[src/rtl/ahb_lite_interconnect.sv]
// AHB-Lite address decoder and response mux with a built-in default slave that answers unmapped transfers with ERROR.
// Decode is combinational with zero latency; data-phase ownership advances only when HREADY=1, so slave wait states stall it.
module ahb_lite_interconnect #(
  parameter int NUM_SLAVES  = 4,
  parameter int DATA_WIDTH  = 32,
  parameter int ADDR_WIDTH  = 32,
  parameter int REGION_BITS = 10
) (
  input  logic                             HCLK,
  input  logic                             HRESET,
  input  logic [ADDR_WIDTH-1:0]            HADDR,
  input  logic [1:0]                       HTRANS,
  output logic [NUM_SLAVES-1:0]            HSEL_VEC,
  input  logic [NUM_SLAVES*DATA_WIDTH-1:0] HRDATA_S,
  input  logic [NUM_SLAVES-1:0]            HREADYOUT_S,
  input  logic [NUM_SLAVES-1:0]            HRESP_S,
  output logic [DATA_WIDTH-1:0]            HRDATA,
  output logic                             HREADY,
  output logic                             HRESP,
  output logic [15:0]                      ERR_COUNT
);

  localparam int IDX_W = (NUM_SLAVES > 1) ? $clog2(NUM_SLAVES) : 1;

  typedef enum logic [1:0] {
    DS_IDLE = 2'd0,
    DS_ERR1 = 2'd1,
    DS_ERR2 = 2'd2
  } ds_state_t;

  logic [ADDR_WIDTH-1:0] region;
  logic                  mapped;
  logic [IDX_W-1:0]      addr_idx;
  logic                  err_start;

  logic                  owner_def;
  logic [IDX_W-1:0]      owner_idx;
  ds_state_t             ds_state;
  logic                  ds_ready;
  logic                  ds_resp;
  logic [15:0]           err_count;

  assign region   = HADDR >> REGION_BITS;
  assign mapped   = (region < ADDR_WIDTH'(NUM_SLAVES));
  assign addr_idx = region[IDX_W-1:0];

  // Select ignores HTRANS; slaves qualify it with HTRANS themselves.
  always_comb begin
    HSEL_VEC = '0;
    for (int i = 0; i < NUM_SLAVES; i++) begin
      HSEL_VEC[i] = mapped && (addr_idx == IDX_W'(i));
    end
  end

  always_comb begin
    HRDATA = '0;
    HREADY = ds_ready;
    HRESP  = ds_resp;
    for (int i = 0; i < NUM_SLAVES; i++) begin
      if (!owner_def && (owner_idx == IDX_W'(i))) begin
        HRDATA = HRDATA_S[i*DATA_WIDTH +: DATA_WIDTH];
        HREADY = HREADYOUT_S[i];
        HRESP  = HRESP_S[i];
      end
    end
  end

  // An unmapped NONSEQ/SEQ is only taken when the bus is ready, i.e. the address phase completes.
  assign err_start = HREADY && !mapped && HTRANS[1];

  always_ff @(posedge HCLK or posedge HRESET) begin
    if (HRESET) begin
      owner_def <= 1'b1;
      owner_idx <= '0;
    end else if (HREADY) begin
      owner_def <= !mapped;
      owner_idx <= mapped ? addr_idx : '0;
    end
  end

  always_ff @(posedge HCLK or posedge HRESET) begin
    if (HRESET) begin
      ds_state  <= DS_IDLE;
      ds_ready  <= 1'b1;
      ds_resp   <= 1'b0;
      err_count <= '0;
    end else begin
      case (ds_state)
        DS_IDLE: begin
          if (err_start) begin
            ds_state <= DS_ERR1;
            ds_ready <= 1'b0;
            ds_resp  <= 1'b1;
          end
        end
        DS_ERR1: begin
          ds_state <= DS_ERR2;
          ds_ready <= 1'b1;
          ds_resp  <= 1'b1;
        end
        DS_ERR2: begin
          if (err_start) begin
            ds_state <= DS_ERR1;
            ds_ready <= 1'b0;
            ds_resp  <= 1'b1;
          end else begin
            ds_state <= DS_IDLE;
            ds_ready <= 1'b1;
            ds_resp  <= 1'b0;
          end
        end
        default: begin
          ds_state <= DS_IDLE;
          ds_ready <= 1'b1;
          ds_resp  <= 1'b0;
        end
      endcase
      // err_start can only fire from IDLE or ERR2, so it marks every entry to ERR1.
      if (err_start && (err_count != 16'hFFFF)) begin
        err_count <= err_count + 16'd1;
      end
    end
  end

  assign ERR_COUNT = err_count;

endmodule
[config.mk]
export PLATFORM = asap7
export DESIGN_NAME = ahb_lite_interconnect
export DESIGN_NICKNAME = d
export VERILOG_FILES = /design/src/rtl/ahb_lite_interconnect.sv
export SDC_FILE = /design/constraint.sdc
export NUM_CORES = 1
export LEC_CHECK = 0
export BUFFER_PORTS_ARGS = -buffer_cell BUFx3_ASAP7_75t_R
export CAP_MARGIN = 20
export CELL_PAD_IN_SITES_DETAIL_PLACEMENT = 1
export CELL_PAD_IN_SITES_GLOBAL_PLACEMENT = 1
export CORE_ASPECT_RATIO = 0.9
export CORE_MARGIN = 1.2
export CORE_UTILIZATION = 25
export CORNER = BC
export DETAILED_ROUTE_END_ITERATION = 10
export GPL_ROUTABILITY_DRIVEN = 0
export PLACE_DENSITY = 0.89
export SYNTH_ARGS = -nofsm -noshare
export SYNTH_HDL_FRONTEND = slang
export SYNTH_SLANG_ARGS = --single-unit
[constraint.sdc]
# times in ps, capacitances in fF
create_clock -name HCLK -period 280 [get_ports HCLK]
set_clock_uncertainty 15 [all_clocks]
set_input_delay 28 -clock HCLK [delete_from_list [all_inputs] [get_ports HCLK]]
set_output_delay 28 -clock HCLK [all_outputs]
set_load 2 [all_outputs]
[asap7_excerpts/config.mk]
# Some lines of asap7/config.mk
# A value set with ?= is a default, which the design's own settings replace.
export DONT_USE_CELLS          = *x1p*_ASAP7* *xp*_ASAP7*
export DONT_USE_CELLS          += SDF* ICG*
export PLACE_DENSITY ?= 0.60
export MIN_ROUTING_LAYER       ?= M2
export MIN_CLK_ROUTING_LAYER   ?= M4
export MAX_ROUTING_LAYER       ?= M7
[asap7_excerpts/tech.lef]
# Some lines of asap7/lef/asap7_tech_1x_201209.lef
LAYER M1
  TYPE ROUTING ;
  DIRECTION VERTICAL ;
  PITCH 0.036 ;
  WIDTH 0.018 ;
END M1
LAYER M2
  TYPE ROUTING ;
  DIRECTION HORIZONTAL ;
  WIDTH 0.018 ;
  PITCH 0.045 0.036 ;
END M2
LAYER M3
  TYPE ROUTING ;
  DIRECTION VERTICAL ;
  PITCH 0.036 ;
  WIDTH 0.018 ;
END M3
LAYER M4
  TYPE ROUTING ;
  DIRECTION HORIZONTAL ;
  PITCH 0.048 ;
  WIDTH 0.024 ;
END M4
LAYER M5
  TYPE ROUTING ;
  DIRECTION VERTICAL ;
  PITCH 0.048 ;
  WIDTH 0.024 ;
END M5
LAYER M6
  TYPE ROUTING ;
  DIRECTION HORIZONTAL ;
  PITCH 0.064 ;
  WIDTH 0.032 ;
END M6
LAYER M7
  TYPE ROUTING ;
  DIRECTION VERTICAL ;
  PITCH 0.064 ;
  WIDTH 0.032 ;
  TYPE ROUTING ;
  DIRECTION VERTICAL ;
END M7
# Some lines of asap7/lef/asap7sc7p5t_28_R_1x_220121a.lef
SITE asap7sc7p5t
  CLASS CORE ;
  SIZE 0.054 BY 0.270 ;
END asap7sc7p5t
[asap7_excerpts/setRC.tcl]
# Some lines of asap7/setRC.tcl
# Resistance in kohm and capacitance in fF, per um of wire. Final timing uses extracted values instead.
set_layer_rc -layer M2 -resistance 4.62311E-02 -capacitance 1.84542E-01
set_layer_rc -layer M3 -resistance 3.63251E-02 -capacitance 1.53955E-01
set_layer_rc -layer M4 -resistance 2.03083E-02 -capacitance 1.89434E-01
set_layer_rc -layer M5 -resistance 1.93005E-02 -capacitance 1.71593E-01
set_layer_rc -layer M6 -resistance 1.18619E-02 -capacitance 1.76146E-01
set_layer_rc -layer M7 -resistance 1.25311E-02 -capacitance 1.47030E-01
set_wire_rc -signal -resistance 3.23151E-02 -capacitance 1.73323E-01
set_wire_rc -clock -resistance 5.13971E-02 -capacitance 1.44549E-01
[asap7_excerpts/cells.lib]
/* An excerpt, not the whole library; the values are those that the flow read. It holds, for a
   selection of cell families, the type with the most total area after synthesis of the first run.
   It also covers part of the worst setup path after synthesis of the first run. Some of that path's
   arcs have their delay table, with only the index points near the path's slews and loads. Further
   tables are examples, with their first few index points only. All files have the units and
   conditions of the first. Other cells, attributes and tables are omitted. */
/* asap7/lib/NLDM/asap7sc7p5t_AO_RVT_FF_nldm_211120.lib.gz */
library (asap7sc7p5t_AO_RVT_FF_nldm_211120) {
  delay_model : table_lookup;
  capacitive_load_unit (1,ff);
  leakage_power_unit : "1pW";
  time_unit : "1ps";
  voltage_unit : "1V";
  nom_temperature : 0;
  nom_voltage : 0.77;
  operating_conditions (PVT_0P77V_0C) {
    process : 1;
    temperature : 0;
    voltage : 0.77;
  }
  cell (AO221x1_ASAP7_75t_R) {
    area : 0.1458;
    leakage_power () {
      value : 77.6341;
    }
    pin (Y) {
      direction : output;
      function : "(A1 * A2) + (B1 * B2) + (C)";
    }
    pin (A1) {
      direction : input;
      capacitance : 0.524398;
    }
    pin (A2) {
      direction : input;
      capacitance : 0.490212;
    }
    pin (B1) {
      direction : input;
      capacitance : 0.570435;
    }
    pin (B2) {
      direction : input;
      capacitance : 0.537586;
    }
    pin (C) {
      direction : input;
      capacitance : 0.534412;
    }
  }
}
/* asap7/lib/NLDM/asap7sc7p5t_SIMPLE_RVT_FF_nldm_211120.lib.gz */
library (asap7sc7p5t_SIMPLE_RVT_FF_nldm_250407) {
  lu_table_template (delay_template_7x7) {
    variable_1 : input_net_transition;
    variable_2 : total_output_net_capacitance;
  }
  cell (AND3x2_ASAP7_75t_R) {
    area : 0.10206;
    pin (Y) {
      direction : output;
      function : "(A * B * C)";
      timing () {
        related_pin : "C";
        timing_sense : positive_unate;
        timing_type : combinational;
        cell_fall (delay_template_7x7) {
          index_1 ("5, 10");
          index_2 ("1.44, 2.88");
          values ( \
            "13.1338, 15.2737", \
            "14.8486, 16.9892" \
          );
        }
      }
    }
    pin (A) {
      direction : input;
      capacitance : 0.654126;
    }
    pin (B) {
      direction : input;
      capacitance : 0.612335;
    }
    pin (C) {
      direction : input;
      capacitance : 0.645518;
    }
  }
  cell (OR5x1_ASAP7_75t_R) {
    area : 0.11664;
    pin (Y) {
      direction : output;
      function : "(A) + (B) + (C) + (D) + (E)";
      timing () {
        related_pin : "E";
        timing_sense : positive_unate;
        timing_type : combinational;
        cell_fall (delay_template_7x7) {
          index_1 ("5, 10, 20");
          index_2 ("1.44, 2.88, 5.76, 11.52");
          values ( \
            "34.6834, 39.835, 48.3359, 63.0679", \
            "35.5111, 40.6736, 49.1681, 63.9006", \
            "36.968, 42.1233, 50.6051, 65.3382" \
          );
        }
      }
    }
    pin (A) {
      direction : input;
      capacitance : 0.56734;
    }
    pin (B) {
      direction : input;
      capacitance : 0.522478;
    }
    pin (C) {
      direction : input;
      capacitance : 0.520474;
    }
    pin (D) {
      direction : input;
      capacitance : 0.52088;
    }
    pin (E) {
      direction : input;
      capacitance : 0.561649;
    }
  }
  cell (XNOR2x1_ASAP7_75t_R) {
    area : 0.17496;
    cell_leakage_power : 147.466;
    leakage_power () {
      value : 147.466;
    }
    pin (Y) {
      direction : output;
      function : "(A * B) + (!A * !B)";
      timing () {
        related_pin : "B";
        timing_sense : non_unate;
        timing_type : combinational;
        cell_rise (delay_template_7x7) {
          index_1 ("5, 10, 20");
          index_2 ("0.72, 1.44");
          values ( \
            "7.48955, 9.42992", \
            "8.69749, 10.626", \
            "10.4827, 12.7339" \
          );
        }
      }
    }
    pin (A) {
      direction : input;
      capacitance : 1.68122;
    }
    pin (B) {
      direction : input;
      capacitance : 1.69924;
    }
  }
}
/* asap7/lib/NLDM/asap7sc7p5t_SEQ_RVT_FF_nldm_220123.lib */
library (asap7sc7p5t_SEQ_RVT_FF_nldm_220123) {
  lu_table_template (delay_template_7x7) {
    variable_1 : input_net_transition;
    variable_2 : total_output_net_capacitance;
  }
  power_lut_template (passive_power_template_7x1) {
    variable_1 : input_transition_time;
  }
  cell (DFFASRHQNx1_ASAP7_75t_R) {
    area : 0.37908;
    leakage_power () {
      value : 190.671;
    }
    pin (QN) {
      direction : output;
      function : "IQN";
      timing () {
        related_pin : "CLK";
        timing_sense : non_unate;
        timing_type : rising_edge;
        cell_fall (delay_template_7x7) {
          index_1 ("5, 10, 20");
          index_2 ("2.88, 5.76, 11.52");
          values ( \
            "46.7566, 56.3899, 71.9257", \
            "48.2945, 57.9249, 73.4601", \
            "51.0991, 60.73, 76.2625" \
          );
        }
      }
    }
    pin (CLK) {
      direction : input;
      capacitance : 0.503152;
      internal_power () {
        when : "(!D * !RESETN * !SETN * !QN)";
        rise_power (passive_power_template_7x1) {
          index_1 ("5, 10");
          values ( \
            "0.3345, 0.32966" \
          );
        }
      }
    }
    pin (D) {
      direction : input;
      capacitance : 0.623429;
    }
    pin (RESETN) {
      direction : input;
      capacitance : 0.802909;
    }
    pin (SETN) {
      direction : input;
      capacitance : 1.16446;
    }
    ff (IQN,IQNN) {
      clear : "!SETN";
      clocked_on : "CLK";
      next_state : "!D";
      preset : "!RESETN";
    }
  }
}
== The excerpt's cells in the synthesized netlist of the first run ==
{| class="wikitable"
|+ Instances and area
! library cell !! count !! total area (um^2)
|-
| DFFASRHQNx1 || 23 || 8.719
|-
| AO221x1 || 32 || 4.666
|-
| XNOR2x1 || 9 || 1.575
|-
| OR5x1 || 4 || 0.467
|-
| AND3x2 || 4 || 0.408
|-
| other types (29) || 150 || 14.522
|-
| all cells || 222 || 30.356
|}

== Cell delays on the worst setup path before layout of the first run ==
OpenSTA, ideal clock, no wires.

* Kind: register -> register
* Launch clock arrival: 0.0 ps

{| class="wikitable"
|+ Arcs
! library cell !! arc !! edges !! slew at the input (ps) !! fanout !! output load (fF) !! cell delay (ps)
|-
| DFFASRHQNx1 || CLK -> QN || rise -> fall || 0.0 || 5 || 4.60 || 51.0
|-
| OR5x1 || B -> Y || fall -> fall || 35.0 || 2 || 1.25 || 36.0
|-
| OR5x1 || E -> Y || fall -> fall || 14.6 || 2 || 1.66 || 37.0
|-
| OR5x1 || E -> Y || fall -> fall || 16.6 || 5 || 3.59 || 43.7
|-
| BUFx6f || A -> Y || fall -> fall || 26.1 || 10 || 6.69 || 19.9
|-
| AND3x2 || C -> Y || fall -> fall || 9.7 || 2 || 2.80 || 16.8
|-
| XNOR2x1 || B -> Y || fall -> rise || 9.8 || 1 || 0.62 || 8.4
|}

* Arrival: 212.8 ps
* Data required time: 249.6 ps
* Path slack: 36.9 ps

==> flow_metrics.tcl, run 1 <==
set metrics [dict create \
    outcome "complete, no violations" \
    timing.rr.end "ERR_COUNT[8]$_DFFE_PP0P_" \
    finish.instance_area_um2 52.65 \
    die_x_um 14.02 \
    wl_m2_um 476 \
    cap_violations 0 \
    totalWireLength_um 1335 \
    first_pass_iters 4 \
    pwr_density_cell_mw_per_mm2 13110 \
    whs_ps 4.493 \
    cp.arrival_ps 231 \
    cp-start-kind "register" \
    fin_crit_ps 273.9 \
    grt_pass1_wl_um 1919 \
    port-buffer-count 214 \
    cp_top_family "buffers and inverters" \
    syn_inst 222 \
    grt_pass1_vias 3571 \
    min_path_type "in -> async" \
    area_growth_pct 73.44 \
    path_cells "INVx1 > AND3x1 > BUFx3 > AO22x1 > AO221x1 > BUFx3" \
    nFillCells 816 \
    cts_root_buf "BUFx4" \
    ys.flop_type "DFFASRHQNx1" \
    max_slew_margin 0.7928 \
    clkTransAtPathRegs_ps 17 \
    slowest_delay_ps 54 \
    timing.final.ws_setup_ps 6.108 \
    dp_slack_ps 18.14 \
    nNetsFinal 636 \
    yosysTopAreaCell "DFFASRHQNx1" \
    die_area_um2 180.1 \
    via_count 3599 \
    die_height_um 12.85 \
    post-route-period-util 0.9782 \
    crit_path_end_kind "primary output" \
    initial_core_util 0.2560 \
    r2r-start "ERR_COUNT[6]$_DFFE_PP0P_" \
    via_per_inst 6.677 \
    crit_type "reg -> out" \
    max_freq_mhz 3651 \
    rows 38 \
    clock_latency_ps 40 \
    finalHoldViolCount 0 \
    drv_slew 0 \
    htreeDepth 1 \
    cts_tree "built" \
    power.leakage_nw 34.48 \
    timing.critical_path.fanout_max 34 \
    remaining_drc_errors 0 \
    finalSetupViolations 0 \
    core_um2 118.6 \
    r2r_slack_ps 16 \
    routed-wl-m4_um 181 \
    tightest_slew_ps 66.31 \
    grt.total_usage 0.08342 \
    num_antenna_cells 0 \
    worst_ep_required_time_ps 237 \
    numCtsBuffers 3 \
    async_flop_share 1.000 \
    critPathSlowestCell "DFFASRHQNx1" \
    drive_gt1_frac 0.5832 \
    hpwl_um 1103 \
    routed-wl-m3_um 559 \
    synthDistinctLibCells 34 \
    rr_worst_depth 6 \
    netlist_area_um2 30.36 \
    ios 226 \
    ant_nets 0 \
    grt_start_max_net_pins 35 \
    yosysSeqAreaShare 0.2872 \
    clock_path_buffers 2 \
    wl_per_cell_um 2.477 \
    cts.sinks 23 \
    yosys-top-cells-count "AO221x1 (32), AO22x1 (32), INVx1 (27)" \
    ir_worst_vdd_mv 3.196 \
    cp.buffers_inverters 3 \
    synth-seq-cells 23 \
    synth_warnings 1 \
    critPathMostFrequentCell "BUFx3" \
    grt_overflow 0 \
    drt_iter0_drc 118 \
    synth_top_area_frac 0.2872 \
    syn_avg_cell_area_um2 0.1367 \
    place_area_um2 51.37 \
    synthTopCellsByArea "DFFASRHQNx1 (29%), AO221x1 (15%), AO22x1 (14%), XNOR2x1 (5.2%), INVx1 (3.9%)" \
]
state kept, by name (all words and copies together) (netlist names):
register	count
ds_resp	1
ERR_COUNT	16
ds_ready	1
owner_def	1
ds_state	2
owner_idx	2
cells by family after synthesis:
group                     Yosys count  share of synthesized area
AOI/OAI and AO/OA                  78                     0.3429
buffers and inverters              46                    0.09606
xor gates and xnor gates           13                    0.07301
other                               1                   0.001441
DFF                                23                     0.2872
and+or+nand+nor                    61                     0.1993
tightest hold or removal path: stages:
cell   delay [ps]
BUFx2          11
BUFx3          12
INVx1           5
BUFx3          27
how the worst max path moves through the flow:
stage | start | cells past startpoint | to | slack (ps)
final | owner_idx[1]$_DFFE_PP0P_ | 6 | HRDATA[4] | 6
after global routing | owner_idx[1]$_DFFE_PP0P_ | 6 | HRDATA[30] | -1
after CTS | owner_idx[1]$_DFFE_PP0P_ | 7 | HRESP | 6
after detailed placement | ERR_COUNT[6]$_DFFE_PP0P_ | 6 | ERR_COUNT[6]$_DFFE_PP0P_ | 18
after global placement | ERR_COUNT[6]$_DFFE_PP0P_ | 6 | ERR_COUNT[6]$_DFFE_PP0P_ | 20
after floorplan | ERR_COUNT[4]$_DFFE_PP0P_ | 6 | ERR_COUNT[1]$_DFFE_PP0P_ | 37
cell type report:
type                    count  area [µm²]  share of cell area
flip-flops and latches     23       8.719              0.1656
multi-input cells         152       18.69              0.3550
well taps                  76       2.216             0.04209
repair buffers            233       20.40              0.3874
inverters                  28       1.239             0.02354
tie cells                  23       1.006             0.01911
clock buffers               4      0.3791            0.007200
stage by stage:
step,cells,util,TNS [ps],power [mW]
finish,539,0.4440,0,0.6903
CTS,538,0.4427,0,0.6957
floorplan,244,-,0,0.4664
global placement,525,0.4332,0,0.6192
global route,539,0.4440,-1.446,0.7180
detailed placement,525,0.4332,0,0.6289
power breakdown:
part	switching, mW	internal [mW]	total [mW]
registers	0.0525	0.192	0.244
clock network	0.0370	0.0304	0.0675
logic	0.160	0.219	0.379
repair_timing:
item                       in CTS  in global routing
gates resized for setup         0                  3
setup endpoints to repair       2                 19
hold buffers                    3                  0
hold endpoints to repair       25                  0
setup buffers                   6                  1
gates cloned                    0                  0
layout by cell type (no fill, tap or decap), types with 2 or more instances in the layout:
master,count
OA211x2,2
AND5x1,3
TIEHIx1,23
AND2x2,2
XNOR2x1,9
OA21x2,5
BUFx4f,2
OR4x1,5
AND3x2,4
OR2x2,3
OR5x1,4
AND3x1,13
AO21x1,3
BUFx4,3
BUFx2,4
AND4x2,7
OR3x1,3
NAND2x1,4
INVx1,27
AO22x1,31
DFFASRHQNx1,23
BUFx3,228
NOR2x1,9
XNOR2x2,4
AO221x1,32
routing by layer:
metal,track usage,share of wire
M2,0.1769,0.36
M3,0.1590,0.42
M4,0.03597,0.14
M5,0.03868,0.088
M6,0,0
M7,0,0
(Power assumes the default switching activity.)
==> run 2, diff against run 1 <==
--- a/config.mk
+++ b/config.mk
@@ -6,7 +6,6 @@
 export NUM_CORES = 1
 export LEC_CHECK = 0
 export BUFFER_PORTS_ARGS = -buffer_cell BUFx3_ASAP7_75t_R
-export CAP_MARGIN = 20
 export CELL_PAD_IN_SITES_DETAIL_PLACEMENT = 1
 export CELL_PAD_IN_SITES_GLOBAL_PLACEMENT = 1
 export CORE_ASPECT_RATIO = 0.9
==> constraint.sdc (replaced) <==
# times in ps, capacitances in fF
create_clock -name HCLK -period 258 [get_ports HCLK]
set_clock_uncertainty 15 [all_clocks]
set_input_delay 25.8 -clock HCLK [delete_from_list [all_inputs] [get_ports HCLK]]
set_output_delay 25.8 -clock HCLK [all_outputs]
set_load 2 [all_outputs]
==> flow_metrics.tcl, run 2 (synthesized netlist as in run 1, its figures left out) <==
set metrics [dict create \
    cts_root_buf "BUFx4" \
    grt.total_usage 0.08184 \
    ir_worst_vdd_mv 4.115 \
    dp.cells 527 \
    grt_pass1_vias 3581 \
    rows 38 \
    first_pass_iters 5 \
    clkTransAtPathRegs_ps 18 \
    mostFrequentLayoutCells "BUFx3 (233), AO221x1 (32), AO22x1 (31), INVx1 (25)" \
    power.leakage_nw 36.21 \
    rsz0062_at_grt "yes" \
    worst_ep_required_time_ps 217 \
    utilization 0.4565 \
    port-buffer-count 214 \
    finalHoldViolCount 0 \
    cts.sinks 23 \
    pwr_density_cell_mw_per_mm2 14610 \
    via_count 3709 \
    wl_per_cell_um 2.508 \
    finalSetupViolations 1 \
    initial_core_util 0.2560 \
    cts_tree "built" \
    ant_nets 0 \
    timing.rr.end "ERR_COUNT[2]$_DFFE_PP0P_" \
    die_x_um 14.02 \
    crit_path_end_kind "primary output" \
    num_antenna_cells 0 \
    max_slew_margin 0.5431 \
    violations "setup timing" \
    outcome "finished, violations left" \
    largest_reg_flops 16 \
    post-route-period-util 1.006 \
    drt_iter0_drc 187 \
    cp-start-kind "register" \
    die_area_um2 180.1 \
    die_height_um 12.85 \
    core_um2 118.6 \
    timing.critical_path.fanout_max 34 \
    remaining_drc_errors 0 \
    area_growth_pct 78.29 \
    clock_latency_ps 40 \
    tightest_slew_ps 146.2 \
    ios 226 \
    timing.final.ws_setup_ps -1.604 \
    final_cells 549 \
    min_path_type "in -> async" \
    cap_violations 0 \
    grt_overflow 0 \
    r2r_slack_ps 0.5 \
    grt_pass1_wl_um 1902 \
    hpwl_um 1104 \
    r2r-start "owner_idx[1]$_DFFE_PP0P_" \
    numCtsBuffers 3 \
    drive_gt1_frac 0.6025 \
    clock_path_buffers 2 \
    mostFrequentLayoutCell "BUFx3" \
    drv_slew 0 \
    cp.arrival_ps 219 \
    crit_type "reg -> out" \
    totalWireLength_um 1377 \
    rr_worst_depth 8 \
    nNetsFinal 646 \
    max_freq_mhz 3852 \
    htreeDepth 1 \
    fin_crit_ps 259.6 \
    grt_start_max_net_pins 35 \
    via_per_inst 6.756 \
]
[run 2: what timing repair did]
action,in CTS,in global routing
hold buffers,2,0
cloned,0,3
setup endpoints to repair,34,31
setup buffers,4,9
pin swaps,1,3
gates resized for setup,9,10
hold endpoints to repair,2,0
[run 2: worst max-delay path: stages (launching register included)]
cell and delay (ps):
DFFASRHQNx1 54, AND3x2 31, BUFx12f 18, NAND2x1 7, OA211x2 28, AOI211x1 10, OA22x2 17, BUFx3 13
[run 2: cell type report]
class	count	area (µm²)
flip-flops and latches	23	8.719
multi-input cells	152	18.74
clock buffers	4	0.3791
repair buffers	243	21.80
fillers	829	64.44
inverters	28	1.268
well taps	76	2.216
tie cells	23	1.006
[run 2: layer usage]
metal	vias to the layer above	part of all wire	track usage	wire, µm
M5	0	0.091	0.04053	125
M2	1949	0.35	0.1684	483
M7	-	0	0	0
M1	1331	-	-	-
M4	98	0.14	0.04105	197
M6	0	0	0	0
M3	331	0.41	0.1539	570
[run 2: how the worst max path moves through the flow]
stage / end / startpoint / slack (ps) / cells past startpoint
floorplan: ERR_COUNT[1]$_DFFE_PP0P_ / ERR_COUNT[4]$_DFFE_PP0P_ / 15 / 6
global placement: ERR_COUNT[13]$_DFFE_PP0P_ / owner_def$_DFFE_PP1P_ / 14 / 6
detailed placement: ERR_COUNT[9]$_DFFE_PP0P_ / owner_idx[1]$_DFFE_PP0P_ / 9 / 6
CTS: HRESP / owner_idx[0]$_DFFE_PP0P_ / 1 / 7
global route: HRESP / owner_idx[0]$_DFFE_PP0P_ / -7 / 7
finish: HRESP / owner_idx[0]$_DFFE_PP0P_ / -2 / 7
[run 2: report_power, final]
| group | total [mW] | internal (mW) | switching [mW] |
|---|---|---|---|
| registers | 0.263 | 0.208 | 0.0553 |
| logic | 0.455 | 0.270 | 0.185 |
| clock network | 0.0724 | 0.0330 | 0.0394 |
| total | 0.791 | 0.511 | 0.280 |
[run 2: through the flow]
| stage | power [mW] | TNS [ps] | hold slack (ps) | setup slack (ps) | area (µm²) |
|---|---|---|---|---|---|
| final | 0.7906 | -1.604 | 5.017 | -1.604 | 54.12 |
| after global routing | 0.8186 | -26.56 | 6.854 | -6.523 | 54.12 |
| after CTS | 0.7617 | 0 | 5.203 | 0.9745 | 52.82 |
| after detailed placement | 0.6898 | 0 | 26.85 | 8.944 | 51.66 |
| after global placement | 0.6792 | 0 | 26.46 | 13.87 | 51.66 |
| after floorplan | 0.5062 | 0 | 23.46 | 14.85 | 31.32 |
==> run 3, diff against run 2 <==
--- a/config.mk
+++ b/config.mk
@@ -14,7 +14,7 @@
 export CORNER = BC
 export DETAILED_ROUTE_END_ITERATION = 10
 export GPL_ROUTABILITY_DRIVEN = 0
-export PLACE_DENSITY = 0.89
+export PLACE_DENSITY_LB_ADDON = 0.2
 export SYNTH_ARGS = -nofsm -noshare
 export SYNTH_HDL_FRONTEND = slang
 export SYNTH_SLANG_ARGS = --single-unit
==> flow_metrics.tcl, run 3 (synthesized netlist as in run 1, its figures left out) <==
set metrics [dict create \
    die_height_um 12.85 \
    power.leakage_nw 37.30 \
    clkTransAtPathRegs_ps 18 \
    critPathSlowestCell "DFFASRHQNx1" \
    ir_worst_vdd_mv 4.485 \
    utilization 0.4632 \
    grt_start_max_net_pins 35 \
    finalHoldViolCount 0 \
    drt_iter0_drc 112 \
    finalSetupViolations 12 \
    path_cells "BUFx3 > AND3x4 > BUFx12f > NAND2x1 > OA211x2 > AOI211x1 > OA22x2 > BUFx6f" \
    port-buffer-count 214 \
    htreeDepth 1 \
    initial_core_util 0.2560 \
    nFillCells 846 \
    first_pass_iters 4 \
    num_antenna_cells 0 \
    grt_overflow 0 \
    outcome "finished, violations left" \
    rr_worst_depth 5 \
    grt.total_usage 0.08832 \
    die_area_um2 180.1 \
    r2r_slack_ps 3 \
    numCtsBuffers 3 \
    rsz0062_at_grt "yes" \
    cp_top_family "compound AO/OA/AOI/OAI gates" \
    r2r-start "ERR_COUNT[7]$_DFFE_PP0P_" \
    largest_reg_flops 16 \
    timing.critical_path.fanout_max 4 \
    grt_pass1_vias 3515 \
    clock_latency_ps 39 \
    power_mw 0.7825 \
    max_slew_margin 0.5548 \
    clock_path_buffers 2 \
    cp.arrival_ps 220 \
    drv_slew 0 \
    max_freq_mhz 3832 \
    nNetsFinal 655 \
    cp.buffers_inverters 3 \
    cp-start-kind "register" \
    rows 38 \
    crit_path_end_kind "primary output" \
    ios 226 \
    hpwl_um 1168 \
    worst_ep_required_time_ps 217 \
    core_um2 118.6 \
    drive_gt1_frac 0.6037 \
    remaining_drc_errors 0 \
    register_area_um2 8.719 \
    violations "setup timing" \
    timing.rr.end "ERR_COUNT[9]$_DFFE_PP0P_" \
    cts.sinks 23 \
    via_per_inst 6.527 \
    min_path_type "in -> async" \
    cts_tree "built" \
    mostFrequentLayoutCells "BUFx3 (242), AO22x1 (32), AO221x1 (32), INVx1 (27)" \
    fin_crit_ps 261.0 \
    cts_root_buf "BUFx4" \
    tightest_slew_ps 142.5 \
    ant_nets 0 \
    post-route-period-util 1.011 \
    slowest_delay_ps 51 \
    timing.final.ws_setup_ps -2.955 \
    crit_type "reg -> out" \
    pwr_density_cell_mw_per_mm2 14250 \
    via_count 3642 \
    grt_pass1_wl_um 1997 \
    mostFrequentLayoutCell "BUFx3" \
    wl_per_cell_um 2.573 \
    area_growth_pct 80.93 \
    whs_ps 3.626 \
    cap_violations 0 \
    multi_input_area_um2 18.82 \
    die_x_um 14.02 \
    totalWireLength_um 1436 \
]
==> run 3: changes by cell type in the layout (fill, tap and decap cells not counted), sizes merged <==
cell,previous run,this run
BUF,247,256
==> run 3: worst max-delay path by stage <==
| stage | start | to | slack [ps] | cells after the start |
|---|---|---|---|---|
| after global routing | owner_idx[1]$_DFFE_PP0P_ | HRESP | -8 | 8 |
| final | owner_idx[1]$_DFFE_PP0P_ | HRESP | -3 | 8 |
| after CTS | owner_idx[1]$_DFFE_PP0P_ | HRESP | -0.4 | 7 |
| after floorplan | ERR_COUNT[4]$_DFFE_PP0P_ | ERR_COUNT[1]$_DFFE_PP0P_ | 15 | 6 |
| after detailed placement | ERR_COUNT[7]$_DFFE_PP0P_ | ERR_COUNT[9]$_DFFE_PP0P_ | -1 | 5 |
| after global placement | ERR_COUNT[7]$_DFFE_PP0P_ | ERR_COUNT[7]$_DFFE_PP0P_ | 2 | 5 |
==> run 3: layout make-up <==
cell class	count	share of cell area
clock buffers	4	0.006902
inverters	28	0.02256
multi-input cells	152	0.3427
flip-flops and latches	23	0.1587
well taps	76	0.04035
tie cells	23	0.01832
repair buffers	252	0.4104
==> run 3: worst reg2reg max path, stage delays in order, from the launching register on <==
cell         delay, ps
DFFASRHQNx1         45
OR5x1               38
OR5x1               39
OR5x2               55
AND5x1              31
XNOR2x2             20
==> run 3: power breakdown <==
group | internal, mW | switching (mW)
Clock | 0.0330 | 0.0387
Combinational | 0.268 | 0.183
Sequential | 0.208 | 0.0512
==> run 3: routing by layer <==
layer,track usage,routed length (µm)
M5,0.05095,170
M2,0.1764,500
M7,0,0
M3,0.1606,580
M6,0,0
M4,0.05054,185
==> run 3: per-stage QoR <==
step	instances	cell area [µm²]	setup WS (ps)	setup TNS [ps]
after floorplan	244	31.32	14.85	0
after global placement	533	52.07	1.635	0
after detailed placement	533	52.07	-1.399	-4.747
after CTS	544	53.45	-0.3696	-0.3696
after global routing	558	54.92	-8.445	-103.5
final	558	54.92	-2.955	-11.98
==> run 3: repair_timing <==
action                                 in CTS  in global routing
pin swaps                                   1                  6
resized for setup                          12                  6
hold buffers                                2                  0
cloned                                      0                  3
setup endpoints to repair                  41                 37
endpoints found under the hold margin       2                  0
setup buffers                               5                 11
